File: src/rtl/decode_issue_ctrl.sv
// Decode issue controller: fetch FIFO, fence ordering, FENCE.I flush handshake and bad-instruction trap.
// Optional performance counters are built when DECODE_ISSUE_PERF_EN is defined.
module decode_issue_ctrl #(
   parameter int unsigned DEPTH   = 4,
   parameter int unsigned OUTST_W = 3
) (
   input  logic        clk,
   input  logic        n_rst,
   input  logic [31:0] fetch_inst,
   input  logic        fetch_valid,
   output logic        fetch_ready,
   output logic [31:0] dec_inst,
   output logic        n_irdy,
   output logic        n_stall,
   input  logic        exec_stall,
   input  logic        n_bad_inst,
   input  logic        mem_issue,
   input  logic        mem_done,
   output logic        mem_full,
   output logic        icache_flush_req,
   input  logic        icache_flush_ack,
   output logic        refetch,
   output logic        trap_req,
   input  logic        trap_ack,
   input  logic        flush,
   output logic [31:0] perf_issue_cnt,
   output logic [31:0] perf_stall_cnt
);

   localparam int unsigned AW = $clog2(DEPTH);
   localparam int unsigned PW = AW + 1;
   localparam logic [OUTST_W-1:0] CNT_MAX = {OUTST_W{1'b1}};

   localparam logic [6:0] OP_MISC_MEM = 7'b0001111;
   localparam logic [6:0] OP_LOAD     = 7'b0000011;
   localparam logic [6:0] OP_STORE    = 7'b0100011;
   localparam logic [6:0] OP_LOAD_FP  = 7'b0000111;
   localparam logic [6:0] OP_STORE_FP = 7'b0100111;

   typedef enum logic [1:0] {
      ST_RUN       = 2'd0,
      ST_DRAIN     = 2'd1,
      ST_FLUSH_REQ = 2'd2,
      ST_TRAP      = 2'd3
   } state_t;

   state_t              state_q, state_d;
   logic [31:0]         fifo_mem [DEPTH];
   logic [PW-1:0]       wr_ptr_q, wr_ptr_d;
   logic [PW-1:0]       rd_ptr_q, rd_ptr_d;
   logic [OUTST_W-1:0]  cnt_q, cnt_d;
   logic                issued_q;
   logic                flush_req_q, flush_req_d;
   logic                refetch_q, refetch_d;
   logic                trap_req_q, trap_req_d;
   logic                mem_full_q;

   logic                empty, full;
   logic [31:0]         head;
   logic                head_fence, head_fencei, head_memop;
   logic                head_blocked;
   logic                cnt_zero;
   logic                trap_now;
   logic                irdy_c;
   logic                pop_issue;
   logic                fencei_done;
   logic                issue;
   logic                push;

   // FIFO status and head decode
   assign empty = (wr_ptr_q == rd_ptr_q);
   assign full  = (wr_ptr_q[AW] != rd_ptr_q[AW]) &&
                  (wr_ptr_q[AW-1:0] == rd_ptr_q[AW-1:0]);
   assign head  = fifo_mem[rd_ptr_q[AW-1:0]];

   assign head_fence  = (head[6:0] == OP_MISC_MEM) && (head[14:12] == 3'b000);
   assign head_fencei = (head[6:0] == OP_MISC_MEM) && (head[14:12] == 3'b001);
   assign head_memop  = (head[6:0] == OP_LOAD)    || (head[6:0] == OP_STORE) ||
                        (head[6:0] == OP_LOAD_FP) || (head[6:0] == OP_STORE_FP);

   assign cnt_zero = (cnt_q == '0);
   assign trap_now = issued_q & ~n_bad_inst;

   // A fence with outstanding ops, any FENCE.I, or a memory op against a full LSU holds the head
   assign head_blocked = head_fencei | (head_fence & ~cnt_zero) | (mem_full_q & head_memop);

   assign irdy_c = n_rst & ~empty & (state_q == ST_RUN) & ~head_blocked & ~trap_now & ~flush;
   assign n_irdy  = ~irdy_c;
   assign n_stall = ~(exec_stall | (state_q != ST_RUN));

   assign pop_issue   = irdy_c & n_stall;
   assign fencei_done = (state_q == ST_FLUSH_REQ) & flush_req_q & icache_flush_ack &
                        ~trap_now & ~flush;
   assign issue       = pop_issue | fencei_done;

   assign fetch_ready = n_rst & ((state_q == ST_RUN) | (state_q == ST_DRAIN)) &
                        (~full | pop_issue) & ~trap_now & ~flush;
   assign push        = fetch_valid & fetch_ready;

   assign dec_inst         = empty ? 32'h0 : head;
   assign mem_full         = mem_full_q;
   assign icache_flush_req = flush_req_q;
   assign refetch          = refetch_q;
   assign trap_req         = trap_req_q;

   // Outstanding memory-op counter; simultaneous issue and done cancel
   always_comb begin
      cnt_d = cnt_q;
      if (mem_issue && !mem_done && (cnt_q != CNT_MAX)) begin
         cnt_d = cnt_q + OUTST_W'(1);
      end else if (mem_done && !mem_issue && !cnt_zero) begin
         cnt_d = cnt_q - OUTST_W'(1);
      end
   end

   // Next state, FIFO pointers and registered control outputs
   always_comb begin
      state_d     = state_q;
      wr_ptr_d    = wr_ptr_q;
      rd_ptr_d    = rd_ptr_q;
      flush_req_d = flush_req_q;
      refetch_d   = 1'b0;
      trap_req_d  = trap_req_q;

      if (push) begin
         wr_ptr_d = wr_ptr_q + PW'(1);
      end
      if (pop_issue) begin
         rd_ptr_d = rd_ptr_q + PW'(1);
      end

      if (trap_now) begin
         state_d     = ST_TRAP;
         rd_ptr_d    = wr_ptr_q;
         trap_req_d  = 1'b1;
         flush_req_d = 1'b0;
      end else if (flush) begin
         rd_ptr_d    = wr_ptr_q;
         flush_req_d = 1'b0;
         if (state_q == ST_TRAP) begin
            if (trap_ack) begin
               state_d    = ST_RUN;
               trap_req_d = 1'b0;
            end
         end else begin
            state_d = ST_RUN;
         end
      end else begin
         unique case (state_q)
            ST_RUN: begin
               if (!empty && head_fencei) begin
                  state_d = ST_FLUSH_REQ;
               end else if (!empty && head_fence && !cnt_zero) begin
                  state_d = ST_DRAIN;
               end
            end
            ST_DRAIN: begin
               if (cnt_zero) begin
                  state_d = ST_RUN;
               end
            end
            ST_FLUSH_REQ: begin
               if (flush_req_q) begin
                  if (icache_flush_ack) begin
                     // FENCE.I retires and every younger word is refetched
                     rd_ptr_d    = wr_ptr_q;
                     flush_req_d = 1'b0;
                     refetch_d   = 1'b1;
                     state_d     = ST_RUN;
                  end
               end else if (cnt_zero) begin
                  flush_req_d = 1'b1;
               end
            end
            ST_TRAP: begin
               if (trap_ack) begin
                  trap_req_d = 1'b0;
                  state_d    = ST_RUN;
               end
            end
         endcase
      end
   end

   // State register
   always_ff @(posedge clk) begin
      if (!n_rst) begin
         state_q     <= ST_RUN;
         wr_ptr_q    <= '0;
         rd_ptr_q    <= '0;
         cnt_q       <= '0;
         issued_q    <= 1'b0;
         flush_req_q <= 1'b0;
         refetch_q   <= 1'b0;
         trap_req_q  <= 1'b0;
         mem_full_q  <= 1'b0;
      end else begin
         state_q     <= state_d;
         wr_ptr_q    <= wr_ptr_d;
         rd_ptr_q    <= rd_ptr_d;
         cnt_q       <= cnt_d;
         issued_q    <= issue;
         flush_req_q <= flush_req_d;
         refetch_q   <= refetch_d;
         trap_req_q  <= trap_req_d;
         mem_full_q  <= (cnt_d == CNT_MAX);
      end
   end

   // FIFO storage needs no reset; dec_inst is masked while empty
   always_ff @(posedge clk) begin
      if (push) begin
         fifo_mem[wr_ptr_q[AW-1:0]] <= fetch_inst;
      end
   end

`ifdef DECODE_ISSUE_PERF_EN
   logic [31:0] perf_issue_q;
   logic [31:0] perf_stall_q;

   always_ff @(posedge clk) begin
      if (!n_rst) begin
         perf_issue_q <= '0;
         perf_stall_q <= '0;
      end else begin
         if (issue) begin
            perf_issue_q <= perf_issue_q + 32'd1;
         end
         if (!empty && (state_q != ST_TRAP) && !issue) begin
            perf_stall_q <= perf_stall_q + 32'd1;
         end
      end
   end

   assign perf_issue_cnt = perf_issue_q;
   assign perf_stall_cnt = perf_stall_q;
`else
   assign perf_issue_cnt = 32'h0;
   assign perf_stall_cnt = 32'h0;
`endif

endmodule

File: config.mk
export PLATFORM = ihp-sg13g2
export DESIGN_NAME = decode_issue_ctrl
export DESIGN_NICKNAME = d
export VERILOG_FILES = /design/src/rtl/decode_issue_ctrl.sv
export SDC_FILE = /design/constraint.sdc
export NUM_CORES = 1
export LEC_CHECK = 0
export ABC_CLOCK_PERIOD_IN_PS = 1600
export BUFFER_PORTS_ARGS = -buffer_cell sg13g2_buf_4
export CAP_MARGIN = 20
export CORE_UTILIZATION = 35
export CTS_CLUSTER_SIZE = 4
export DETAILED_ROUTE_END_ITERATION = 12
export GPL_TIMING_DRIVEN = 0
export MAX_ROUTING_LAYER = Metal4
export PLACE_DENSITY = 0.65
export REMOVE_ABC_BUFFERS = 1
export SETUP_SLACK_MARGIN = 0.4
export SYNTH_ARGS = -nofsm -noshare
export SYNTH_HDL_FRONTEND = slang
export SYNTH_SLANG_ARGS = --single-unit
File: constraint.sdc
create_clock -name clk -period 1.6 [get_ports clk]
set_clock_uncertainty 0.1 [all_clocks]
set_input_delay 0.16 -clock clk [delete_from_list [all_inputs] [get_ports clk]]
set_output_delay 0.16 -clock clk [all_outputs]
set_load 0.05 [all_outputs]
File: ihp-sg13g2_excerpts/config.mk
# Some lines of ihp-sg13g2/config.mk
# The design's config.mk overrides what is set with ?=.
export DONT_USE_CELLS += \
sg13g2_lgcp_1 \
sg13g2_sighold \
sg13g2_slgcp_1 \
sg13g2_dfrbp_2
export IO_PLACER_V ?= Metal2
export IO_PLACER_H ?= Metal3
export CORE_MARGIN ?= 17.5
export PLACE_DENSITY ?= 0.65
export MIN_ROUTING_LAYER    ?= Metal2
export MAX_ROUTING_LAYER    ?= Metal5
File: ihp-sg13g2_excerpts/tech.lef
# Some lines of ihp-sg13g2/lef/sg13g2_tech.lef
LAYER Metal1
  TYPE ROUTING ;
  DIRECTION HORIZONTAL ;
  PITCH 0.42 ;
  WIDTH 0.16 ;
END Metal1
LAYER Metal2
  TYPE ROUTING ;
  DIRECTION VERTICAL ;
  PITCH 0.48 ;
  WIDTH 0.20 ;
END Metal2
LAYER Metal3
  TYPE ROUTING ;
  DIRECTION HORIZONTAL ;
  PITCH 0.42 ;
  WIDTH 0.20 ;
END Metal3
LAYER Metal4
  TYPE ROUTING ;
  DIRECTION VERTICAL ;
  PITCH 0.48 ;
  WIDTH 0.20 ;
END Metal4
LAYER Metal5
  TYPE ROUTING ;
  DIRECTION HORIZONTAL ;
  PITCH 0.42 ;
  WIDTH 0.20 ;
END Metal5
# Some lines of ihp-sg13g2/lef/sg13g2_stdcell.lef
SITE CoreSite
  CLASS CORE ;
  SIZE 0.48 BY 3.78 ;
END CoreSite
File: ihp-sg13g2_excerpts/setRC.tcl
# Some lines of ihp-sg13g2/setRC.tcl
# kohm/um and pF/um, for estimates until the routed wires are extracted.
set_layer_rc -layer Metal2 -resistance 2.53519E-03 -capacitance 1.69121E-04
set_layer_rc -layer Metal3 -resistance 1.54329E-03 -capacitance 1.82832E-04
set_layer_rc -layer Metal4 -resistance 6.31424E-04 -capacitance 1.66454E-04
set_layer_rc -layer Metal5 -resistance 6.84051E-04 -capacitance 8.57431E-05
set_wire_rc -signal -resistance 2.07259E-03 -capacitance 1.73072E-04
set_wire_rc -clock -resistance 2.48603E-03 -capacitance 1.44812E-04
File: ihp-sg13g2_excerpts/cells.lib
/* An excerpt, not the whole library; the values are those that the flow read. Cells: for some kinds
   of gate, the type with the most instances after synthesis of run 1. Some cells of the worst setup
   path after synthesis of run 1 are included. Delay tables are given for some arcs of that path,
   cut to the rows and columns near its slews and loads. Of an arc's conditions, only those that set
   its delay on the path are kept. Further tables are examples, with their first few index points
   only. Other cells, attributes and tables are omitted. */
/* ihp-sg13g2/lib/sg13g2_stdcell_typ_1p20V_25C.lib */
library (sg13g2_stdcell_typ_1p20V_25C) {
  delay_model : table_lookup;
  capacitive_load_unit (1,pf);
  leakage_power_unit : "1pW";
  time_unit : "1ns";
  voltage_unit : "1V";
  nom_temperature : 25;
  nom_voltage : 1.2;
  operating_conditions (sg13g2_stdcell_typ_1p20V_25C) {
    process : 1;
    temperature : 25;
    voltage : 1.2;
  }
  lu_table_template (TIMING_DELAY_7x7ds1) {
    variable_1 : input_net_transition;
    variable_2 : total_output_net_capacitance;
  }
  power_lut_template (passive_POWER_7x1ds1) {
    variable_1 : input_transition_time;
  }
  cell (sg13g2_a221oi_1) {
    area : 14.5152;
    pin (Y) {
      direction : "output";
      function : "!((A1*A2)+(B1*B2)+C1)";
      timing () {
        related_pin : "B1";
        timing_sense : negative_unate;
        timing_type : combinational;
        when : "(A1 * !A2 * B2 * !C1)";
        cell_fall (TIMING_DELAY_7x7ds1) {
          index_1 ("0.0186, 0.0966, 0.174, 0.3294");
          index_2 ("0.001, 0.0234, 0.039");
          values ( \
            "0.0456987, 0.140543, 0.204977", \
            "0.0772352, 0.182867, 0.247744", \
            "0.0973099, 0.22022, 0.288454", \
            "0.125271, 0.279726, 0.35872" \
          );
        }
      }
    }
    pin (A1) {
      direction : "input";
      capacitance : 0.00296655;
      rise_capacitance : 0.00294125;
      fall_capacitance : 0.00299185;
    }
    pin (A2) {
      direction : "input";
      capacitance : 0.00300247;
      rise_capacitance : 0.00305076;
      fall_capacitance : 0.00295419;
    }
    pin (B1) {
      direction : "input";
      capacitance : 0.00292453;
      rise_capacitance : 0.00291621;
      fall_capacitance : 0.00293285;
    }
    pin (B2) {
      direction : "input";
      capacitance : 0.00302059;
      rise_capacitance : 0.00308525;
      fall_capacitance : 0.00295594;
    }
    pin (C1) {
      direction : "input";
      capacitance : 0.0028559;
      rise_capacitance : 0.00293337;
      fall_capacitance : 0.00277843;
    }
  }
  cell (sg13g2_buf_1) {
    area : 7.2576;
    cell_leakage_power : 110.317;
    pin (X) {
      direction : "output";
      function : "A";
    }
    pin (A) {
      direction : "input";
      capacitance : 0.00226339;
      rise_capacitance : 0.00229273;
      fall_capacitance : 0.00223405;
    }
  }
  cell (sg13g2_buf_16) {
    area : 45.36;
    pin (X) {
      direction : "output";
      function : "A";
      timing () {
        related_pin : "A";
        timing_sense : positive_unate;
        timing_type : combinational;
        cell_rise (TIMING_DELAY_7x7ds1) {
          index_1 ("0.0186, 0.0966");
          index_2 ("0.001, 0.3744");
          values ( \
            "0.0559696, 0.129942", \
            "0.09361, 0.168776" \
          );
        }
      }
    }
    pin (A) {
      direction : "input";
      capacitance : 0.0170499;
      rise_capacitance : 0.0173358;
      fall_capacitance : 0.016764;
    }
  }
  cell (sg13g2_dfrbpq_1) {
    area : 48.9888;
    cell_leakage_power : 510.516;
    pin (Q) {
      direction : "output";
      function : "IQ";
      timing () {
        related_pin : "CLK";
        timing_sense : non_unate;
        timing_type : rising_edge;
        cell_rise (TIMING_DELAY_7x7ds1) {
          index_1 ("0.0186, 0.0966, 0.174");
          index_2 ("0.001, 0.0234");
          values ( \
            "0.156312, 0.221556", \
            "0.193883, 0.259702", \
            "0.219552, 0.28525" \
          );
        }
      }
    }
    pin (CLK) {
      direction : "input";
      capacitance : 0.00276968;
      rise_capacitance : 0.00296935;
      fall_capacitance : 0.00253673;
      internal_power () {
        rise_power (passive_POWER_7x1ds1) {
          index_1 ("0.0186, 0.0966");
          values ( \
            "0.0110468, 0.0106605" \
          );
        }
      }
    }
    pin (D) {
      direction : "input";
      capacitance : 0.00141962;
      rise_capacitance : 0.00140953;
      fall_capacitance : 0.00142972;
    }
    pin (RESET_B) {
      direction : "input";
      capacitance : 0.00508666;
      rise_capacitance : 0.00509659;
      fall_capacitance : 0.00507838;
    }
    ff (IQ,IQN) {
      clear : "RESET_B'";
      clocked_on : "CLK";
      next_state : "D";
    }
  }
  cell (sg13g2_mux2_1) {
    area : 18.144;
    cell_leakage_power : 246.339;
    pin (X) {
      direction : "output";
      function : "(!S*A0)+(S*A1)";
      timing () {
        related_pin : "S";
        timing_sense : negative_unate;
        timing_type : combinational;
        when : "(A0 * !A1)";
        cell_fall (TIMING_DELAY_7x7ds1) {
          index_1 ("0.0186, 0.0966, 0.174");
          index_2 ("0.001, 0.0234");
          values ( \
            "0.138607, 0.204684", \
            "0.171992, 0.237997", \
            "0.193266, 0.259153" \
          );
        }
      }
    }
    pin (A0) {
      direction : "input";
      capacitance : 0.00278055;
      rise_capacitance : 0.00282301;
      fall_capacitance : 0.00273808;
    }
    pin (A1) {
      direction : "input";
      capacitance : 0.00288461;
      rise_capacitance : 0.0029269;
      fall_capacitance : 0.00284232;
    }
    pin (S) {
      direction : "input";
      capacitance : 0.00505031;
      rise_capacitance : 0.00509659;
      fall_capacitance : 0.00500403;
    }
  }
  cell (sg13g2_nor3_2) {
    area : 16.3296;
    pin (Y) {
      direction : "output";
      function : "!(A+B+C)";
      timing () {
        related_pin : "B";
        timing_sense : negative_unate;
        timing_type : combinational;
        cell_fall (TIMING_DELAY_7x7ds1) {
          index_1 ("0.0966, 0.174, 0.3294");
          index_2 ("0.001, 0.0468");
          values ( \
            "0.0530125, 0.125909", \
            "0.0680966, 0.161696", \
            "0.0881933, 0.215769" \
          );
        }
      }
    }
    pin (A) {
      direction : "input";
      capacitance : 0.00575969;
      rise_capacitance : 0.00569391;
      fall_capacitance : 0.00582547;
    }
    pin (B) {
      direction : "input";
      capacitance : 0.0057518;
      rise_capacitance : 0.00575015;
      fall_capacitance : 0.00575344;
    }
    pin (C) {
      direction : "input";
      capacitance : 0.00557185;
      rise_capacitance : 0.00574315;
      fall_capacitance : 0.00540054;
    }
  }
}
* Cells and area after synthesis of run 1, for the excerpt's cell types
Cells by type:
- dfrbpq_1 | count 144, area of all instances 7054.4 um2
- mux2_1 | count 129, area of all instances 2340.6 um2
- buf_1 | count 82, area of all instances 595.1 um2
- a221oi_1 | count 3, area of all instances 43.5 um2
- buf_16 | count 2, area of all instances 90.7 um2
- nor3_2 | count 2, area of all instances 32.7 um2
- other types (27) | count 203, area of all instances 3049.9 um2
- total | count 565, area of all instances 13206.9 um2

* Worst setup path after synthesis of run 1, arc by arc
Ideal clock, no wire load.
Start of the path: path type reg2reg, clock arrival at the launching flip-flop 0.0000 ns
Arcs:
- dfrbpq_1 | arc CLK->Q, edges rise->rise, slew at the input 0.0000 ns, fanout 1, output load 0.0173 pF, arc delay 0.1948 ns, arrival at the output 0.1948 ns
- buf_16 | arc A->X, edges rise->rise, slew at the input 0.0798 ns, fanout 8, output load 0.0862 pF, arc delay 0.1026 ns, arrival at the output 0.2974 ns
- buf_16 | arc A->X, edges rise->rise, slew at the input 0.0376 ns, fanout 10, output load 0.0717 pF, arc delay 0.0792 ns, arrival at the output 0.3766 ns
- xor2_1 | arc B->X, edges rise->rise, slew at the input 0.0324 ns, fanout 3, output load 0.0113 pF, arc delay 0.1398 ns, arrival at the output 0.5165 ns
- nor3_2 | arc B->Y, edges rise->fall, slew at the input 0.1230 ns, fanout 6, output load 0.0231 pF, arc delay 0.0967 ns, arrival at the output 0.6132 ns
- nor4_2 | arc C->Y, edges fall->rise, slew at the input 0.0692 ns, fanout 2, output load 0.0061 pF, arc delay 0.1376 ns, arrival at the output 0.7508 ns
- a221oi_1 | arc B1->Y, edges rise->fall, slew at the input 0.1199 ns, fanout 1, output load 0.0036 pF, arc delay 0.0959 ns, arrival at the output 0.8467 ns
- buf_4 | arc A->X, edges fall->fall, slew at the input 0.0786 ns, fanout 8, output load 0.0283 pF, arc delay 0.1103 ns, arrival at the output 0.9570 ns
- nor4_2 | arc C->Y, edges fall->rise, slew at the input 0.0379 ns, fanout 5, output load 0.0363 pF, arc delay 0.3099 ns, arrival at the output 1.2669 ns
- buf_8 | arc A->X, edges rise->rise, slew at the input 0.3589 ns, fanout 10, output load 0.0510 pF, arc delay 0.1803 ns, arrival at the output 1.4472 ns
- mux2_1 | arc S->X, edges rise->fall, slew at the input 0.0522 ns, fanout 1, output load 0.0014 pF, arc delay 0.1542 ns, arrival at the output 1.6015 ns
End of the path: data arrival time 1.6015 ns, data required time 1.3784 ns, setup slack -0.2231 ns

==> results.tsv, run 1 <==
stage	metric	value	unit
worst_setup_path	reg2regPathDepth	14	
routing	drc	0	
global_route	grt_max_degree	17	
placed_design	dp_slack	-1940	ps
floorplanning	fp.dieH	229	um
yosys	syn_area	13200	sq um
power_and_ir_drop	leakage	1320	nW
floorplanning	ios	145	
routing	drt-wirelength-per-cell	28.4	um
sta	final_max_slew_viol_count	0	
sta	fanout_violations	1	
floorplanning	start_util	35.3	%
job	maxCapViolCount	0	
sta	min_period_over_period	133	%
clocking	numCtsBuffers	49	
min_path	holdPathEnd	cnt_q[1]$_SDFF_PN0_	
yosys	syn_avg_cell_area	23.4	sq um
sta	slew_headroom	88.3	%
placed_design	hpwl	18.7	mm
routing	route.metal3.wl	12.2	mm
worst_setup_path	crit_required	1340	ps
min_path	holdPathStages	4	
power_and_ir_drop	vdd_drop_max	9290	uV
final_layout	nNetsFinal	989	
routing	wl_metal2	14.4	mm
final_layout	multi_input_comb_area	5110	sq um
final_layout	nFillCells	1966	
final_layout	syn2layout_area_growth	45.6	%
yosys	syn_inst	565	
final_layout	drive_gt1_share	23.5	%
routing	antenna_left	0	
routing	viasPerCell	5.12	
clocking	cts.sinks	144	
placed_design	gp_congestion	0.601	
worst_setup_path	r2r-end	fifo_mem[0][25]$_DFFE_PP_	
sta	finalSetupViolations	171	
power_and_ir_drop	power_per_cell_area	625	nW/um^2
global_route	gr-usage-all-layers	9.27	%
floorplanning	nWellTaps	0	
sta	tightest_slew	294	ps
clocking	cts.htree.levels	5	
routing	dr_wl_metal4	653	um
yosys	seq_area_frac_synth	53.4	%
yosys	synth_commonest_cells	dfrbpq_1, mux2_1, buf_1	
status	status	complete, but fails checks	
sta	rsz0062_at_grt	yes	
routing	vias	4925	
final_layout	seqCellArea	7060	sq um
sta	setup_ws	-528	ps
yosys	ys_types	33	
clocking	path_clk_slew	20	ps
min_path	min_path_type	in -> reg	
global_route	grt_pass1_wl	39.6	mm
sta	min_period	2130	ps
yosys	synth.most_common_cell	dfrbpq_1	
yosys	yosysTopAreaCellShare	53.4	%
global_route	antenna_found_initial	0	
global_route	first_global_vias	5284	
yosys	synth_warnings	1	
yosys	synth_top_area_cell	dfrbpq_1	
yosys	ys.flop_type	dfrbpq_1	
worst_setup_path	crit_fanout	4	
final_layout	utilization	51.4	%
clocking	ctsLongestPathBuffers	3	
routing	drtIter0Drc	206	
floorplanning	core	37400	sq um
worst_setup_path	worstReg2RegStart	rd_ptr_q[0]$_SDFF_PN0_	
min_path	hp-start	mem_issue	
routing	wl	27.3	mm
worst_setup_path	start_kind	flip-flop	
worst_setup_path	crit_arrival	1870	ps
clocking	clock_latency	370	ps
yosys	synth_seq_cells	144	
floorplanning	die_w	229	um
sta	hold_viol_final	0	
floorplanning	rows	51	
global_route	grt_overflow_total	0	
worst_setup_path	rrSetupSlack	-520	ps
clocking	cts_tree	built	
placed_design	io_buffers	80	
final_layout	antenna-diode-count	0	
power_and_ir_drop	total_power	0.0120	W
yosys	synth_area_leaders	dfrbpq_1, mux2_1, mux4_1, buf_1, and2_1	
worst_setup_path	path_class	reg -> out	
clocking	root_buffer	buf_8	
routing	drtPass1Iterations	4	
worst_setup_path	end_kind	output port	
sta	max_freq	470	MHz
status	violations	max-fanout violations, negative setup slack	
floorplanning	fp.dieArea	52600	sq um
==> report_power, final <==
group	switching, W	total [W]	internal, W
combinational	0.000889	0.00201	0.00112
clock	0.00133	0.00432	0.00299
sequential	0.000164	0.00568	0.00552
==> how the worst max path moves through the flow <==
stage / from / to / slack (ps) / depth (start not counted)
finish: rd_ptr_q[0]$_SDFF_PN0_ / n_irdy / -530 / 11
global route: rd_ptr_q[0]$_SDFF_PN0_ / fetch_ready / -620 / 9
floorplan: rd_ptr_q[0]$_SDFF_PN0_ / fifo_mem[3][0]$_DFFE_PP_ / -3150 / 6
detailed placement: rd_ptr_q[0]$_SDFF_PN0_ / fifo_mem[1][28]$_DFFE_PP_ / -1940 / 11
global placement: rd_ptr_q[0]$_SDFF_PN0_ / fifo_mem[1][22]$_DFFE_PP_ / -5650 / 6
CTS: rd_ptr_q[0]$_SDFF_PN0_ / fetch_ready / -490 / 9
==> kinds of logic after synthesis <==
group	count (synthesis)	share of synthesized area, %
multiplexers	161	27.0
flip-flops	144	53.4
AND/OR/NAND/NOR	113	8.35
buffers and inverters	110	8.31
AO/OA/AOI/OAI	30	2.31
XOR/XNOR	5	0.550
other	2	0.110
==> cell usage in the layout, fill, tap and decap left out, drive strengths merged <==
| cell type | n |
|---|---|
| mux2 | 129 |
| a22oi | 3 |
| buf | 237 |
| inv | 23 |
| nand4 | 5 |
| nand3 | 5 |
| nand3b | 5 |
| or3 | 4 |
| tiehi | 144 |
| nor4 | 9 |
| mux4 | 32 |
| and3 | 3 |
| a21oi | 11 |
| nor2b | 6 |
| and2 | 32 |
| dlygate4sd3 | 40 |
| o21ai | 10 |
| and4 | 1 |
| a21o | 3 |
| nor2 | 16 |
| a221oi | 3 |
| nor3 | 8 |
| nand2 | 8 |
| xor2 | 5 |
| dfrbpq | 144 |
| or2 | 4 |
| nand2b | 7 |
| tielo | 64 |
==> layout make-up <==
type                    count  share of cell area (%)
flip-flops and latches    144                    36.7
multi-input cells         309                    26.6
repair buffers            228                    20.3
tie cells                 208                    7.85
clock buffers              49                    7.82
clock inverters            16                   0.453
inverters                   7                   0.226
==> sequential cells by signal (all words and copies together), names as in the netlist <==
register,cells
fifo_mem,128
cnt_q,3
rd_ptr_q,3
wr_ptr_q,3
state_q,2
icache_flush_req,1
issued_q,1
mem_full,1
refetch,1
trap_req,1
==> timing repair <==
action | 4_1_cts | 5_1_grt
hold buffers | 39 | 1
setup endpoints to repair | 172 | 173
setup buffers | 41 | 25
pin swaps | 17 | 11
hold endpoints to repair | 141 | 3
gates resized for setup | 163 | 39
==> routing by layer <==
layer / global-route usage, % / part of all wire, %
Metal5: - / 0
Metal4: 0 / 2.4
Metal3: 11.2 / 45
Metal2: 16.1 / 53
==> worst max-delay path, stage by stage (launching register included) <==
cell	delay, ps
dfrbpq_2	270
buf_8	120
buf_16	70
mux4_1	250
nor2_2	80
nand3_1	150
buf_1	110
buf_2	80
buf_8	70
a21o_1	110
nand4_1	50
buf_4	140
==> through the flow <==
step | setup TNS (ps) | hold WS [ps] | cell area [sq um] | instances
after global routing | -83080 | 26.4 | 19200 | 961
after detailed placement | -252850 | 204 | 15100 | 790
final | -67150 | 30.4 | 19200 | 961
after CTS | -59960 | 0.521 | 18700 | 935
after global placement | -664930 | 200 | 14800 | 748
after floorplan | -368920 | 142 | 13600 | 668
(Power assumes the default switching activity.)
==> inputs of run 2 (changes only) <==
--- a/config.mk
+++ b/config.mk
@@ -19,3 +19,4 @@
 export SYNTH_ARGS = -nofsm -noshare
 export SYNTH_HDL_FRONTEND = slang
 export SYNTH_SLANG_ARGS = --single-unit
+export TNS_END_PERCENT = 10
==> run 2 against run 1 <==
  * The run still ends with max-fanout violations, negative setup slack unresolved
  * Final area decreased by 2.9%
  * Core utilization down 1.5 points
  * Via count shrank 3.2%
  * Die area did not move
  * Setup slack gained 6.3 ps
  * Sequential cell count unchanged
  * Sequential share of layout area is 1.1 points higher
  * Sequential power about the same
  * Critical path type unchanged
  * Largest cell class unchanged
  * Highest routed layer unchanged
==> results.tsv, run 2 (synthesis gave the netlist of run 1 again) <==
stage	metric	value	unit
final_layout	syn2layout_area_growth	41.3	%
worst_setup_path	cpMaxStageDelayCell	dfrbpq_2	
routing	wl_metal2	13.9	mm
clocking	cts_tree	built	
sta	setup_ws	-522	ps
global_route	first_global_vias	5232	
global_route	antenna_found_initial	0	
placed_design	dp.cells	790	
global_route	metal3_usage	11.2	%
floorplanning	start_util	35.3	%
final_layout	final_area	18700	sq um
final_layout	layout_common_cells	tiehi, dfrbpq_1, mux2_1	
sta	fanout_violations	1	
min_path	min_path_type	in -> reg	
routing	drtPass1Iterations	4	
floorplanning	fp.dieH	229	um
placed_design	postPlaceCellArea	15100	sq um
final_layout	layout_commonest_cell	tiehi	
sta	final_max_slew_viol_count	0	
placed_design	dp_slack	-1940	ps
status	status	complete, but fails checks	
clocking	path_clk_slew	20	ps
sta	fin_tns_setup	-57820	ps
sta	max_freq	471	MHz
clocking	cts.sinks	144	
clocking	ctsLongestPathBuffers	3	
worst_setup_path	crit_fanout	8	
clocking	root_buffer	buf_8	
routing	antenna_left	0	
power_and_ir_drop	leakage	1340	nW
sta	min_period	2120	ps
worst_setup_path	critical-path-max-stage-delay	260	ps
sta	slew_headroom	88.4	%
routing	route.metal3.wl	12.1	mm
worst_setup_path	crit_arrival	1860	ps
global_route	gr-usage-all-layers	9.21	%
global_route	grt_overflow_total	0	
clocking	clock_latency	380	ps
sta	min_period_over_period	133	%
floorplanning	die_w	229	um
job	maxCapViolCount	0	
global_route	use_metal2	16.0	%
min_path	holdPathStages	4	
sta	rsz0062_at_grt	yes	
routing	drc	0	
clocking	cts.htree.levels	5	
floorplanning	ios	145	
routing	dr_wl_metal4	494	um
global_route	busiest_layer	Metal2	
worst_setup_path	crit_required	1340	ps
final_layout	antenna-diode-count	0	
final_layout	stdcell_count	927	
global_route	gr-usage-metal4	0	%
placed_design	gp_congestion	0.601	
routing	wl	26.5	mm
power_and_ir_drop	power_per_cell_area	637	nW/um^2
routing	drt-wirelength-per-cell	28.6	um
placed_design	hpwl	18.7	mm
sta	finalSetupViolations	171	
clocking	numCtsBuffers	49	
sta	hold_viol_final	0	
power_and_ir_drop	vdd_drop_max	8780	uV
final_layout	nNetsFinal	955	
worst_setup_path	reg2regPathDepth	12	
routing	viasPerCell	5.14	
worst_setup_path	end_kind	output port	
global_route	grt_pass1_wl	39.3	mm
floorplanning	rows	51	
final_layout	drive_gt1_share	22.2	%
routing	drtIter0Drc	224	
placed_design	io_buffers	80	
worst_setup_path	start_kind	flip-flop	
global_route	grt_max_degree	17	
routing	vias	4765	
status	violations	max-fanout violations, negative setup slack	
floorplanning	core	37400	sq um
worst_setup_path	path_cells	buf_8 -> mux4_1 -> nor2_2 -> nand4_1 -> a221oi_1 -> buf_2 -> buf_2 -> nor3_2 -> buf_8	
final_layout	largest_reg_flops	128	
floorplanning	fp.dieArea	52600	sq um
floorplanning	nWellTaps	0	
sta	tightest_slew	290	ps
worst_setup_path	path_class	reg -> out	
-- run 2: cell count changes in the layout (fill, tap and decap cells not counted), sizes merged --
cell / delta
buf: -34
-- run 2: layer usage --
metal	up-vias	share of wire, %
Metal5	-	0
Metal2	2081	53
Metal1	2617	-
Metal4	0	1.9
Metal3	67	46
-- run 2: repair_timing --
item / in CTS / in global routing
setup buffers: 26 / 6
setup endpoints to repair: 172 / 173
pin swaps: 13 / 4
gates resized for setup: 161 / 12
endpoints found under the hold margin: 141 / 4
hold buffers: 39 / 1
-- run 2: path summary, 6_finish.rpt --
check | startpoint | endpoint | slack [ps]
hold / removal | mem_issue | cnt_q[1]$_SDFF_PN0_ | 20
hold reg to reg | trap_req$_SDFFE_PN0P_ | trap_req$_SDFFE_PN0P_ | 210
setup reg to reg | rd_ptr_q[0]$_SDFF_PN0_ | fifo_mem[0][28]$_DFFE_PP_ | -470
setup / recovery | rd_ptr_q[0]$_SDFF_PN0_ | fetch_ready | -520
-- run 2: area by class of cell --
cell class | count | area, sq um
multi-input combinational | 309 | 5100
tie | 208 | 1510
clock buffer | 49 | 1500
sequential | 144 | 7060
clock inverter | 16 | 87.1
inverter | 7 | 38.1
timing repair buffer | 194 | 3360
fill | 2003 | 18700
-- run 2: worst max-delay path, delay by kind of cell (launching register included) --
kind	cells	cell delay, ps
buf+inv	4	470
simple gates	3	310
flops	1	260
mux	1	260
compound gates	1	170
-- run 2: metrics by stage --
step	power (W)	util, %	hold WS (ps)
after floorplan	0.00678	-	142
after detailed placement	0.00722	40.4	204
final	0.0119	49.9	20.9
after global routing	0.0123	49.9	-24.7
after CTS	0.0119	49.6	0.521
after global placement	0.00723	39.6	200
-- run 2: where the power goes --
group	total [W]	internal [W]	switching, W
Combinational	0.00188	0.00103	0.000857
Clock	0.00432	0.00299	0.00133
Sequential	0.00568	0.00552	0.000161
